File: config.mk
export PLATFORM = ihp-sg13g2
export DESIGN_NAME = hdr_cmd_sequencer
export DESIGN_NICKNAME = d
export VERILOG_FILES = /design/src/rtl/hdr_cmd_sequencer.sv
export SDC_FILE = /design/constraint.sdc
export NUM_CORES = 1
export LEC_CHECK = 0
export BUFFER_PORTS_ARGS = -buffer_cell sg13g2_buf_2
export CORE_UTILIZATION = 45
export CTS_CLUSTER_DIAMETER = 60
export DETAILED_ROUTE_END_ITERATION = 10
export GPL_TIMING_DRIVEN = 0
export MAX_ROUTING_LAYER = Metal4
export PLACE_DENSITY = 0.75
export SLEW_MARGIN = 40
export SYNTH_ARGS = -nofsm -noshare
export SYNTH_HDL_FRONTEND = slang
export SYNTH_SLANG_ARGS = --single-unit
File: constraint.sdc
create_clock -name i_sys_clk -period 5.2 [get_ports i_sys_clk]
set_input_delay 0.78 -clock i_sys_clk [delete_from_list [all_inputs] [get_ports i_sys_clk]]
set_output_delay 0.78 -clock i_sys_clk [all_outputs]
set_load 0.05 [all_outputs]
File: src/rtl/hdr_cmd_sequencer.sv
// HDR command sequencer: descriptor FIFO in front of an issue FSM that holds the
// engine config for a setup window, then enables the engine and chains restart segments.
//
// state  | meaning
// IDLE   | waiting for an issuable descriptor at the FIFO head
// SETUP  | config presented, enable held low for SETUP_CYC cycles
// RUN    | engine enabled; lookahead config shown while current TOC=0
// FLUSH  | after a timeout, drop queued entries up to and including a TOC=1
module hdr_cmd_sequencer #(
  parameter int DEPTH       = 4,
  parameter int SETUP_CYC   = 2,
  parameter int TIMEOUT_CYC = 1000
) (
  input  logic                     i_sys_clk,
  input  logic                     i_sys_rst,
  input  logic                     i_push_valid,
  output logic                     o_push_ready,
  input  logic                     i_push_cp,
  input  logic                     i_push_toc,
  input  logic [2:0]               i_push_mode,
  input  logic [3:0]               i_push_tid,
  input  logic                     i_seg_done,
  input  logic                     i_hdr_done,
  output logic                     o_hdr_en,
  output logic                     o_cp,
  output logic                     o_toc,
  output logic [2:0]               o_mode,
  output logic [3:0]               o_tid,
  output logic                     o_cmd_done,
  output logic                     o_cmd_err,
  output logic [3:0]               o_cmd_tid,
  output logic                     o_busy,
  output logic [$clog2(DEPTH):0]   o_fifo_level
);

  localparam int AW = $clog2(DEPTH);
  localparam int LW = AW + 1;
  localparam int SW = $clog2(SETUP_CYC + 1);
  localparam int TW = $clog2(TIMEOUT_CYC + 1);
  localparam logic [SW-1:0] SETUP_LOAD = SW'(SETUP_CYC - 1);
  localparam logic [TW-1:0] TMO_LOAD   = TW'(TIMEOUT_CYC - 1);

  typedef struct packed {
    logic       cp;
    logic       toc;
    logic [2:0] mode;
    logic [3:0] tid;
  } desc_t;

  typedef enum logic [1:0] {ST_IDLE, ST_SETUP, ST_RUN, ST_FLUSH} state_t;

  desc_t           mem_q [DEPTH];
  logic [AW-1:0]   wr_ptr_q, rd_ptr_q, rd_ptr_d;
  logic [LW-1:0]   level_q, level_d;
  desc_t           push_desc, head, head_nxt, cur_q, cur_nxt, cfg_nxt;
  logic            push, pop, cfg_load;
  state_t          state_q;
  logic [SW-1:0]   setup_cnt_q;
  logic [TW-1:0]   tmo_cnt_q;

  assign o_push_ready = (level_q != LW'(DEPTH));
  assign push         = i_push_valid & o_push_ready;
  assign push_desc    = {i_push_cp, i_push_toc, i_push_mode, i_push_tid};
  assign head         = mem_q[rd_ptr_q];
  assign rd_ptr_d     = pop ? rd_ptr_q + AW'(1) : rd_ptr_q;
  assign o_fifo_level = level_q;
  assign o_busy       = (state_q != ST_IDLE);

  // Head after this edge: a write landing at the new read pointer is the new head.
  assign head_nxt = (push && (wr_ptr_q == rd_ptr_d)) ? push_desc : mem_q[rd_ptr_d];
  assign cur_nxt  = (state_q == ST_RUN && pop) ? head : cur_q;

  always_comb begin
    level_d = level_q;
    if (push && !pop) begin
      level_d = level_q + LW'(1);
    end else if (pop && !push) begin
      level_d = level_q - LW'(1);
    end
  end

  always_comb begin
    pop = 1'b0;
    unique case (state_q)
      ST_IDLE:  pop = (level_q != '0) && (head.toc || (level_q >= LW'(2)));
      ST_RUN:   pop = !cur_q.toc && i_seg_done && (level_q != '0);
      ST_FLUSH: pop = (level_q != '0);
      default:  pop = 1'b0;
    endcase
  end

  // A restart segment shows its successor; hold the last shown config if none is queued.
  always_comb begin
    cfg_nxt  = cur_nxt;
    cfg_load = 1'b1;
    if (!cur_nxt.toc) begin
      cfg_nxt  = head_nxt;
      cfg_load = (level_d != '0);
    end
  end

  always_ff @(posedge i_sys_clk) begin
    if (push) begin
      mem_q[wr_ptr_q] <= push_desc;
    end
  end

  always_ff @(posedge i_sys_clk) begin
    if (i_sys_rst) begin
      wr_ptr_q <= '0;
      rd_ptr_q <= '0;
      level_q  <= '0;
    end else begin
      if (push) begin
        wr_ptr_q <= wr_ptr_q + AW'(1);
      end
      rd_ptr_q <= rd_ptr_d;
      level_q  <= level_d;
    end
  end

  always_ff @(posedge i_sys_clk) begin
    if (i_sys_rst) begin
      state_q     <= ST_IDLE;
      cur_q       <= '0;
      setup_cnt_q <= '0;
      tmo_cnt_q   <= '0;
      o_hdr_en    <= 1'b0;
      o_cmd_done  <= 1'b0;
      o_cmd_err   <= 1'b0;
      o_cp        <= 1'b0;
      o_toc       <= 1'b1;
      o_mode      <= 3'd6;
      o_tid       <= '0;
      o_cmd_tid   <= '0;
    end else begin
      o_cmd_done <= 1'b0;
      o_cmd_err  <= 1'b0;
      unique case (state_q)
        ST_IDLE: begin
          if (pop) begin
            cur_q       <= head;
            o_cp        <= head.cp;
            o_toc       <= head.toc;
            o_mode      <= head.mode;
            o_tid       <= head.tid;
            setup_cnt_q <= SETUP_LOAD;
            state_q     <= ST_SETUP;
          end
        end
        ST_SETUP: begin
          if (setup_cnt_q == '0) begin
            o_hdr_en  <= 1'b1;
            tmo_cnt_q <= TMO_LOAD;
            state_q   <= ST_RUN;
            if (cfg_load) begin
              o_cp   <= cfg_nxt.cp;
              o_toc  <= cfg_nxt.toc;
              o_mode <= cfg_nxt.mode;
            end
          end else begin
            setup_cnt_q <= setup_cnt_q - SW'(1);
          end
        end
        ST_RUN: begin
          if (cur_q.toc && i_hdr_done) begin
            o_hdr_en   <= 1'b0;
            o_cmd_done <= 1'b1;
            o_cmd_tid  <= cur_q.tid;
            state_q    <= ST_IDLE;
          end else if (i_seg_done || (tmo_cnt_q != '0)) begin
            tmo_cnt_q <= i_seg_done ? TMO_LOAD : tmo_cnt_q - TW'(1);
            if (pop) begin
              cur_q <= head;
              o_tid <= head.tid;
            end
            if (cfg_load) begin
              o_cp   <= cfg_nxt.cp;
              o_toc  <= cfg_nxt.toc;
              o_mode <= cfg_nxt.mode;
            end
          end else begin
            o_hdr_en  <= 1'b0;
            o_cmd_err <= 1'b1;
            o_cmd_tid <= cur_q.tid;
            state_q   <= cur_q.toc ? ST_IDLE : ST_FLUSH;
          end
        end
        ST_FLUSH: begin
          if (pop && head.toc) begin
            state_q <= ST_IDLE;
          end
        end
        default: state_q <= ST_IDLE;
      endcase
    end
  end

endmodule

==> results of run 1 <==
[layout make-up]
cell class	count	area, sq um	area share, %
Timing Repair Buffer	57	472	4.99
Inverter	19	103	1.09
Clock buffer	17	392	4.14
Multi-Input combinational cell	341	3730	39.4
Tie cell	78	566	5.98
Buffer	43	365	3.86
Sequential cell	78	3820	40.4
Clock inverter	2	10.9	0.115
[layout by cell type (no fill, tap or decap), types with 5 or more instances in the layout]
cell	instances
dfrbpq_1	78
nor2b_1	7
buf_2	40
a221oi_1	8
nor2_1	37
a22oi_1	6
nor3_1	28
tiehi	78
inv_1	21
o21ai_1	55
buf_1	56
or3_1	8
a21oi_1	34
nand3_1	8
mux2_1	33
or2_1	5
buf_8	17
nand2b_1	20
mux4_1	8
nand2_1	46
and3_1	5
[worst max-delay path, stage by stage]
cell	delay, ns
buf_2	0.08
nand2b_1	0.08
a21oi_1	0.19
a21oi_1	0.18
a22oi_1	0.13
buf_4	0.11
a221oi_1	0.14
buf_4	0.14
buf_1	0.16
and4_1	0.18
o21ai_1	0.08
a221oi_1	0.12
[cell families after synthesis]
group	synth area share (%)
and+or+nand+nor	21.7
AOI/OAI and AO/OA	12.8
DFF	47.6
buffers and inverters	5.83
muxes	11.3
xor gates and xnor gates	0.723
other	0.0904
[path summary, 6_finish.rpt]
check | to | cells after the start | slack (ns)
max | o_cp | 12 | 3.02
min | mem_q[3][8] | 2 | 0.29
max reg2reg | o_cp | 12 | 3.09
min reg2reg | mem_q[3][8] | 2 | 0.29
[through the flow]
stage / cell area [sq um] / hold slack, ns / utilization, %
after floorplan: 8590 / 0.262 / -
after global placement: 8880 / 0.275 / 51.9
after detailed placement: 9060 / 0.281 / 53.0
after CTS: 9460 / 0.291 / 55.4
after global routing: 9460 / 0.310 / 55.4
final: 9460 / 0.289 / 55.4
[metal layers]
metal	part of all wire (%)	up-vias	global-route usage, %
Metal5	0	-	-
Metal4	5.9	0	0.562
Metal3	43	147	11.9
Metal2	51	1764	18.9
Metal1	-	1982	-
[sequential cells by signal, summed over array words and instances, names as in the netlist]
| name | count |
|---|---|
| wr_ptr_q | 2 |
| mem_q | 36 |
| o_mode | 3 |
| o_cmd_done | 1 |
| setup_cnt_q | 2 |
| o_toc | 1 |
| o_hdr_en | 1 |
| o_cmd_err | 1 |
| o_cp | 1 |
| state_q | 2 |
| o_fifo_level | 3 |
| rd_ptr_q | 2 |
| o_cmd_tid | 4 |
| tmo_cnt_q | 10 |
| cur_q | 5 |
| o_tid | 4 |
[power groups by stage]
stage / Clock [W] / Combinational (W) / Sequential (W)
3_5_place_dp: 0 / 0.000652 / 0.00107
3_3_place_gp: 0 / 0.000614 / 0.00107
5_1_grt: 0.000422 / 0.000724 / 0.00108
4_1_cts: 0.000395 / 0.000655 / 0.00106
6_report: 0.000385 / 0.000665 / 0.00106
2_1_floorplan: 0 / 0.000476 / 0.00108
==> results.md, run 1 <==
Run status:
- The flow ran to the end, but the final reports show violations.
- The final reports fail on fanout limit.

Power and ir drop:
- Summed over all cells, the static leakage comes to 525 nW.
- The share of power burned in combinational logic is 31.4%.
- The proportion of total power due to net switching is 28.1%.
- Cell internal power was estimated by the tool at 0.00152 W.
- The clock network is responsible for 18.2% of the overall power.
- VDD sags by at most 3.15 mV.
- The power consumption is 0.00211 W.
- The reported net switching power is 0.000593 W.
- Power spread over the standard cell area amounts to 223 nW/um^2.
- The sequential group share of total power is 50.4%.

Run:
- The max capacitance violation total is 0.

Synth:
- The post-synthesis instance area is 8030 sq um.
- By area the synthesized netlist is led by dfrbpq_1 (48%), mux2_1 (7.5%), o21ai_1 (6.2%).
- dfrbpq_1 takes more of the synthesized area than any other cell.
- The post-synthesis area per instance is 16.7 sq um.
- Synthesis produced a netlist whose cell count is 482.
- For this run, the number of Yosys warnings is 1.
- The top cell type by area accounts for 47.6% of the synthesized area.
- In the post-synthesis netlist, the cell with the most instances is dfrbpq_1.
- Of the synthesized area, sequential elements account for 47.6%.
- The most used flip-flop cell after synthesis is dfrbpq_1.
- Counting instances in the post-synthesis netlist gives the leading cell types as dfrbpq_1 (78), o21ai_1 (55), nand2_1 (46).
- After synthesis the netlist holds a flip-flop and latch count of 78.
- Synthesis instantiated 33 different standard cells from the library.

Timing:
- The slew at the pin closest to its max-slew limit is 0.406 ns.
- After layout, the worst path uses 41.9% of the clock period.
- The sum of negative setup slack is 0 ns.
- Setup repair after global routing left no endpoint under its margin.
- The max-fanout violation count was 1.
- The post-layout minimum cycle time is 2.18 ns.
- The achievable frequency is 459 MHz.
- The final number of max-transition violations is 0.
- The number of endpoints with negative hold slack in the final report is 0.
- The clock arrives with 0.00526 ns of skew.
- The worst path meets setup with 3.02 ns of slack.
- Setup violations remaining at the end of the flow were counted as 0.
- In this run the tightest slew margin relative to its limit is 83.8%.

Detailed routing:
- In this run, the number of DRC markers left after iteration 0 of detailed routing was 233.
- The number of vias per cell after detailed routing is 6.13.
- Wire segments on Metal3 add up to 6670 um in the final route.
- The routed layout has 3,893 vias.
- After detailed routing, the Metal4 layer carries 922 um of wire.
- The post-detailed-route count of antenna-violating nets is 0.
- The number of detailed-route iterations in the first pass is 4.
- The average wire per cell in the routed design is 24.5 um.
- The sum of routed wire segments on Metal2 is 7950 um.
- The DRC violation count after routing is 0.
- The routed wire length is 15,500 um.

Layout:
- The antenna diode count is 0.
- The relative area change from synthesis to final layout is 17.9%.
- The final non-filler cell total is 635.
- The layout has 946 filler cells.
- The net count reported at finish is 649.
- The fraction of layout cells with a size suffix above 1 is 10.6%.

Floorplanning:
- The die covers 28,400 sq um.
- Pin placement for this block handled 35 I/O pins.
- The number of well taps is 0.
- The placeable core area is 17,100 sq um.
- The floorplan step set the die width to 169 um.
- For this configuration, the core starts out at a cell density of 47.0%.
- The count of standard-cell rows is 34.
- From bottom edge to top edge, the die measures 169 um.

Clocking:
- For the worst-skew pair, the clock arrives at the later sink with an insertion delay of 0.33 ns.
- TritonCTS built the clock tree.
- The count of hold-fix buffers inserted at cts is 0.
- Counting every sink on the clock net gives 78.
- The level count of the clock H-tree is 4.
- The number of post-CTS setup repair buffers is 0.
- The post-CTS resize count is 0.
- The number of CTS-inserted buffers is 17.
- The clock transition at the register clock pins on the worst setup and hold paths after CTS is 0.03 ns.
- The buffer type at the clock tree root is buf_4.
- The maximum buffer depth of the clock tree is 2.

Worst setup path:
- STA classifies the critical path startpoint as an input pin.
- The type of the worst setup path is input pin to register.
- The critical path endpoint category is a register.
- The data required time at the worst endpoint is 5.39 ns.
- The first element of the critical path is i_seg_done.
- The data arrival time of the critical path is 2.37 ns.
- Along the worst path, the maximum fanout reaches 8.
- The startpoint of the lowest-slack register-to-register path is o_fifo_level[1].

Min path:
- The startpoint identified for the worst hold timing path is mem_q[3][8].
- The class of the tightest hold or removal check is register to register.

GRT:
- The remaining global-route overflow is 0.
- The global-route usage over all layers is 10.6%.
- The first global-routing pass estimated 25,000 um of wire.
- The number of global-route vias before repair was 4,001.
- Entering global routing, the biggest net connects 17 pins.
- The number of antenna violations at the first check in global routing is 0.

Place:
- In this run, placement finished with an instance count of 616.
- The wire-length estimate of the detail-placed layout is 12,300 um.
- At the end of routability-driven placement, the weighted congestion stood at 0.579.
- Timing analysis after detailed placement gives a worst setup slack of 2.76 ns.
- The number of buffers inserted by port buffering is 32.
Note: power is estimated with default switching activity, not from simulation.
==> run 2, diff against run 1 <==
PLACE_DENSITY = 0.77   (was 0.75)
clock period = 1.84 ns   (was 5.2 ns; I/O delays follow)
==> run 2 against run 1 <==
Net effect: the flow finishes with violations (fanout limit, setup timing); sequential cell count unchanged; worst setup slack got worse by 3.0 ns; register-to-register slack lost 3.1 ns; final area increased by 3.9%; power rose to 2.9 times the previous value; combinational power rose to 3.1 times the previous value; clock power increased to 2.9 times the previous value; global-route usage increased by 0.39 points; non-clock buffer count increased by 35; sequential power rose to 2.8 times the previous value; first-iteration DRC count increased by 9.4%; critical endpoint is now o_mode[2]; highest routed layer unchanged.
==> results.md, run 2 (synthesis results as in run 1) <==
Timing:
- The number of endpoints with negative hold slack in the final report was 0.
- The max-fanout violation count is 1.
- Setup repair after global routing could not meet its margin everywhere.
- The worst setup skew after layout is 0.00500 ns.
- In this run the tightest slew margin relative to its limit is 88.7%.
- The portion of the clock cycle consumed by the worst path in the final layout is 100%.
- Across all setup checks in the final design, the least slack found is -0.00396 ns.
- Setup violations remaining at the end of the flow were counted as 1.
- The final number of max-transition violations is 0.
- Static timing analysis puts the maximum clock frequency at 542 MHz.
- Counting I/O delays and the setup requirement, the final critical path takes 1.84 ns.
- At the pin with the least slew margin, the transition time is 0.284 ns.

Layout:
- For this run, the post-layout net count is 684.
- The final cell utilization of the core is 57.5%.
- The total area of sequential cells is 3830 sq um.
- The relative area change from synthesis to final layout is 22.5%.
- The count of filler cells inserted in the layout is 934.
- The register bank with the most flops is mem_q.
- The register with the most flip-flops in the layout has 36 of them.
- In the final layout, the registers with the most flip-flops are mem_q: 36 flops, tmo_cnt_q: 10 flops, cur_q: 5 flops.
- 0 antenna diodes ended up in the layout.
- The library cells used most frequently in the layout, excluding fill and tap cells, are buf_1 (78), tiehi (78), dfrbpq_1 (75), o21ai_1 (55), buf_2 (49).
- The multi-input combinational cells in the finished layout cover a total of 3770 sq um.
- The fraction of layout cells with a size suffix above 1 is 13.6%.
- The final non-filler cell total is 670.

GRT:
- Global routing used 20.9% of the available Metal2 tracks.
- The global-route Metal3 utilization is 11.6%.
- The wire length of the first global-routing pass is 25,900 um.
- Entering global routing, the biggest net connects 17 pins.
- Global routing consumed, over all layers together, 11.0% of the routing resources.
- The remaining global-route overflow is 0.
- The number of antenna violations at the first check in global routing came to 0.
- The highest-utilization routing layer at the global route stage is Metal2.
- The number of global-route vias before repair is 4,044.
- Global routing consumed, on the Metal4 layer, 0.385% of the routing resources.

Clocking:
- The clock transition at the register clock pins on the worst setup and hold paths after CTS is 0.03 ns.
- The TritonCTS clock tree is done.
- CTS saw 78 sinks.
- The level count of the clock H-tree is 4.
- The tree is rooted in a buf_4.
- The maximum buffer depth of the clock tree is 2.
- The later pin in the worst-skew pair is clocked with a latency of 0.33 ns.
- The number of CTS-inserted buffers is 17.

Floorplanning:
- The initial utilization of the core area, before any placement, comes to 47.0%.
- The floorplan has 34 rows.
- The floorplan step set the die height to 169 um.
- 35 I/O pins were placed.
- The floorplan step defined a die boundary enclosing 28,400 sq um.
- The die is 169 um wide.
- During tapcell insertion the tool placed 0 well taps.
- The placeable core area is 17,100 sq um.

Power and ir drop:
- The analysis attributes to cell leakage a power of 503 nW.
- Of the total power, the clock network draws 17.8%.
- The reported net switching power is 0.00178 W.
- The proportion of total power due to net switching is 28.7%.
- The highest ir drop seen on vdd is 5.31 mV.
- Of the total power, combinational logic draws 33.7%.
- The total power per unit cell area is 632 nW/um^2.
- The sequential group share of total power is 48.5%.
- The internal power of the cells totals 0.00443 W.
- The power consumption is 0.00621 W.

Detailed routing:
- Dividing the detail-routed wire length by the instance count gives 25.1 um.
- Detailed routing inserted a total of 4,132 vias.
- The DRC violation count after routing is 0.
- Summed over all layers, the routed wires come to 16,800 um.
- The number of DRC violations after detailed-routing iteration 0 is 255.
- Using the TritonRoute via totals, the vias-per-cell ratio works out to 6.17.
- The first detailed-routing pass ran for 4 iterations.
- The count of nets left with antenna violations once routing finished came out at 0.

Worst setup path:
- The category of the worst setup path launch point is a register.
- The slack of the worst reg-to-reg path is -0.004 ns.
- The critical path endpoint category is a register.
- The maximum fanout along the worst path is 8.
- The count of cells along the worst register-to-register path is 11.
- The type of the worst setup path is register to register.
- At the worst endpoint, the arrival time is 2.06 ns.
- For the worst setup path, the data required time is 2.05 ns.

Run status:
- The flow ran to the end, but the final reports show violations.
- The final reports fail on fanout limit, setup timing.

Run:
- Max-cap violations in this run came to 0.

Place:
- The total placed cells including tap cells is 616.
- The detailed placement HPWL is 12,600 um.
- The final RePlAce weighted congestion is 0.579.
- The count of buffers added on input and output ports is 32.

Min path:
- The class of the tightest hold or removal check is input pin to register.
- The number of instances on the worst hold path is 2.
==> run 2: cell count changes in the layout (fill, tap and decap cells not counted), moves of 2 or more <==
cell | previous run | this run
nor3_1 | 28 | 26
dfrbpq_1 | 78 | 75
buf_2 | 40 | 49
buf_8 | 17 | 20
nand2_1 | 46 | 43
dfrbpq_2 | 0 | 3
a21oi_1 | 34 | 32
nand2_2 | 0 | 3
buf_1 | 56 | 78
a21oi_2 | 0 | 2
nor3_2 | 1 | 3
==> run 2: layout make-up <==
type | instances | area share (%)
Multi-Input combinational cell | 341 | 38.3
Sequential cell | 78 | 38.9
Inverter | 19 | 1.05
Clock inverter | 2 | 0.111
Timing Repair Buffer | 96 | 8.40
Buffer | 39 | 3.43
Tie cell | 78 | 5.76
Clock buffer | 17 | 3.99
==> run 2: power by group through the flow <==
stage          combinational [W]  sequential (W)  clock [W]
6_report                 0.00209         0.00301    0.00111
5_1_grt                  0.00227         0.00305    0.00120
4_1_cts                  0.00193         0.00301    0.00112
3_5_place_dp             0.00185         0.00303          0
3_3_place_gp             0.00173         0.00301          0
2_1_floorplan            0.00135         0.00304          0
==> run 2: routing by layer <==
layer / wire length, um / part of all wire [%] / up-vias
Metal5: 0 / 0 / -
Metal4: 1180 / 7.0 / 0
Metal3: 6780 / 40 / 191
Metal1: - / - / 2051
Metal2: 8830 / 53 / 1890
==> run 2: worst paths after layout <==
check                                     from          end
worst max-delay path               rd_ptr_q[1]    o_mode[2]
worst min-delay path            i_push_mode[1]  mem_q[0][5]
worst max register to register     rd_ptr_q[1]    o_mode[2]
worst min register to register     mem_q[1][8]  mem_q[1][8]
==> run 2: through the flow <==
| step | setup slack [ns] | hold slack, ns | setup TNS (ns) | area, sq um |
|---|---|---|---|---|
| CTS | -0.0574 | 0.128 | -0.0581 | 9600 |
| detailed placement | -0.280 | 0.289 | -1.32 | 9060 |
| global placement | -0.0509 | 0.274 | -0.0509 | 8880 |
| global route | -0.108 | 0.115 | -0.432 | 9830 |
| floorplan | 0.0880 | 0.262 | 0 | 8590 |
| finish | -0.00396 | 0.141 | -0.00396 | 9830 |
==> run 2: critical path: stages (launching register included) <==
cell and delay (ns):
dfrbpq_2 0.21, mux2_1 0.19, nor4_2 0.25, buf_1 0.15, nor3_2 0.07, or4_1 0.20, a21oi_2 0.11, or2_1 0.11
buf_4 0.09, buf_2 0.12, a22oi_1 0.09, or3_1 0.16
==> run 2: what timing repair did <==
action | in CTS | in global routing
setup endpoints to repair | 13 | 26
hold buffers | 0 | 0
setup buffers | 13 | 26
resized for setup | 13 | 21
pin swaps | 7 | 17
==> run 3, diff against run 2 <==
BUFFER_PORTS_ARGS = default   (was -buffer_cell sg13g2_buf_2)
DONT_BUFFER_PORTS = 1   (was default)
PLACE_DENSITY = 0.75   (was 0.77)
==> run 3 against run 2 <==
Net effect: the run still ends with fanout limit, setup timing unresolved; power increased by 0.88%; largest power group unchanged; first-iteration DRC count increased by 28%; via count fell by 3.3%; combinational power about the same; critical path depth stayed put; worst setup slack got worse by 0.039 ns; clock power barely moved; register-to-register slack worse by 0.04 ns; hold slack got worse by 0.083 ns.
==> results.md, run 3 (synthesis results as in run 1) <==
Detailed routing:
- In the routed layout, each cell is associated on average with a via count of 6.24.
- The post-detailed-route count of antenna-violating nets is 0.
- For this block, the routed nets add up to 16,600 um of wire.
- The total Metal4 wirelength after detailed routing is 1060 um.
- The average wire per cell in the routed design is 26.0 um.
- The total via count in the routed design is 3,995.
- In this run, the number of DRC markers left after iteration 0 of detailed routing was 326.
- The DRC violation count after routing is 0.
- The sum of routed wire segments on Metal2 is 8670 um.
- The number of detailed-route iterations in the first pass is 4.
- The Metal3 wire length is 6900 um.

Floorplanning:
- The floorplan step defined a die boundary enclosing 28,400 sq um.
- The starting density of the core is 47.0%.
- In this run the standard cell core region covers 17,100 sq um.
- The number of well taps is 0.
- From bottom edge to top edge, the die measures 169 um.
- The floorplan has 34 rows.
- The floorplan step set the die width to 169 um.
- The top-level I/O count is 35.

Worst setup path:
- In this run the worst setup path begins at o_fifo_level[2].
- The maximum fanout along the worst path is 8.
- The critical path endpoint category is a register.
- The startpoint identified for the worst register-to-register timing path is o_fifo_level[2].
- The type of the worst setup path is register to register.
- The data required time at the worst endpoint is 2.04 ns.
- For the worst setup path, the data arrival time is 2.08 ns.
- STA classifies the critical path startpoint as a register.

Run status:
- The checks that failed: fanout limit, setup timing.
- The run finished, with violations left.

Run:
- Across the run, the number of max-cap violations was 0.

Timing:
- The post-layout minimum cycle time is 1.88 ns.
- Static timing analysis puts the maximum clock frequency at 531 MHz.
- The final number of setup-violating endpoints is 3.
- The worst max-slew margin expressed relative to the limit is 84.6%.
- The number of endpoints with negative hold slack in the final report is 0.
- The final number of max-transition violations is 0.
- The worst setup skew after layout is 0.00640 ns.
- Setup repair after global routing could not meet its margin everywhere.
- The max-fanout violation count is 1.
- The worst path uses 102% of the clock period.
- After routing, the total negative slack on setup checks comes to -0.116 ns.
- For the pin with the worst max-slew slack, the measured transition is 0.387 ns.
- The minimum setup slack in the final design is -0.0433 ns.
- The tightest hold path in the finished design has a slack of 0.0586 ns.

Layout:
- The number of flip-flops under the largest register name is 36.
- For this run, the post-layout net count is 654.
- The relative area change from synthesis to final layout is 21.1%.
- The final cell utilization of the core is 56.9%.
- The most common library cell in the layout ignoring fill and taps is tiehi.
- The largest registers in the layout are mem_q: 36 flops, tmo_cnt_q: 10 flops, cur_q: 5 flops.
- Of the cells placed in the final design, the portion with a size suffix greater than 1 is 11.3%.
- The top cell types in the final layout, fill and taps aside, are tiehi (78), dfrbpq_1 (75), buf_1 (70), o21ai_1 (55), nand2_1 (43).
- The register bank with the most flops is mem_q.
- The antenna diode count is 0.

Clocking:
- In this run the deepest clock path goes through 2 buffers.
- The count of hold-fix buffers inserted at cts is 0.
- The level count of the clock H-tree is 4.
- The buffer type at the clock tree root is buf_4.
- For this design, the sink count on the clock tree is 78.
- The number of CTS-inserted buffers is 17.
- After clock tree synthesis, the clock-pin slew on the worst setup and hold paths is 0.03 ns.
- The clock network latency to the later pin of the worst-skew pair is 0.34 ns.
- The TritonCTS clock tree is done.

Power and ir drop:
- The sequential group share of total power is 49.4%.
- The analysis attributes to cell leakage a power of 512 nW.
- The reported net switching power is 0.00178 W.
- The highest ir drop seen on vdd is 8.20 mV.
- The clock network power share is 17.6%.
- Internal power comes to 0.00448 W.
- The power consumption is 0.00627 W.
- Net switching is 28.5% of the power.
- Power spread over the standard cell area amounts to 645 nW/um^2.
- The share of power burned in combinational logic is 33.0%.

Place:
- The detailed placement HPWL is 12,300 um.
- At the end of routability-driven placement, the weighted congestion stood at 0.582.
- The count of buffers added on input and output ports is 0.

GRT:
- Summed over all layers, the global routing overflow is 0.
- The number of antenna violations at the first check in global routing came to 0.
- Entering global routing, the biggest net connects 17 pins.
- In the global route stage, overall resource usage came out at 11.0%.
- The number of global-route vias before repair is 3,937.
- The first global-routing pass estimated 25,400 um of wire.

Min path:
- In this run the worst hold path is classified as input pin to register.
- The startpoint identified for the worst hold timing path is i_push_cp.
-- run 3: layout make-up --
cell class / count / area, sq um
clock buffer: 17 / 392
multi-input combinational: 341 / 3780
sequential: 78 / 3830
buffer: 38 / 372
fill: 928 / 7360
tie: 78 / 566
inverter: 19 / 103
timing repair buffer: 67 / 675
clock inverter: 2 / 10.9
-- run 3: path summary, 6_finish.rpt --
path | cells past startpoint | to | slack [ns]
hold reg to reg | 2 | mem_q[3][8] | 0.29
setup / recovery | 11 | o_cp | -0.04
setup reg to reg | 11 | o_cp | -0.04
hold / removal | 1 | mem_q[0][8] | 0.06
-- run 3: worst max-delay path, cell delays in order (launching register included) --
cell and delay (ns):
dfrbpq_2 0.27, buf_8 0.12, buf_16 0.08, nor4_2 0.23
or4_2 0.17, a22oi_1 0.09, a221oi_1 0.21, buf_4 0.16
buf_8 0.08, and4_1 0.14, o21ai_1 0.06, a221oi_1 0.13
-- run 3: stage by stage --
stage / area (sq um) / setup slack [ns] / instances
after global routing: 9720 / -0.103 / 640
after global placement: 8590 / -0.159 / 559
after CTS: 9440 / -0.0167 / 619
after floorplan: 8590 / 0.0880 / 559
final: 9720 / -0.0433 / 640
after detailed placement: 8770 / -0.423 / 584
-- run 3: what timing repair did --
| action | in CTS | in global routing |
|---|---|---|
| pin swaps | 13 | 24 |
| gates resized for setup | 35 | 22 |
| setup buffers | 17 | 25 |
| setup endpoints to repair | 42 | 31 |
-- run 3: power by group through the flow --
| stage | clock network [W] | registers [W] | logic (W) |
|---|---|---|---|
| floorplan | 0 | 0.00304 | 0.00135 |
| global placement | 0 | 0.00310 | 0.00159 |
| detailed placement | 0 | 0.00312 | 0.00170 |
| CTS | 0.00112 | 0.00310 | 0.00185 |
| global route | 0.00121 | 0.00313 | 0.00223 |
| finish | 0.00110 | 0.00310 | 0.00207 |
-- run 3: per-layer routing --
layer   share of wire [%]  up-vias  GRT usage, %
Metal3                 42      153          11.8
Metal4                6.4        0         0.241
Metal1                  -     1993             -
Metal2                 52     1849          20.9
Metal5                  0        -             -
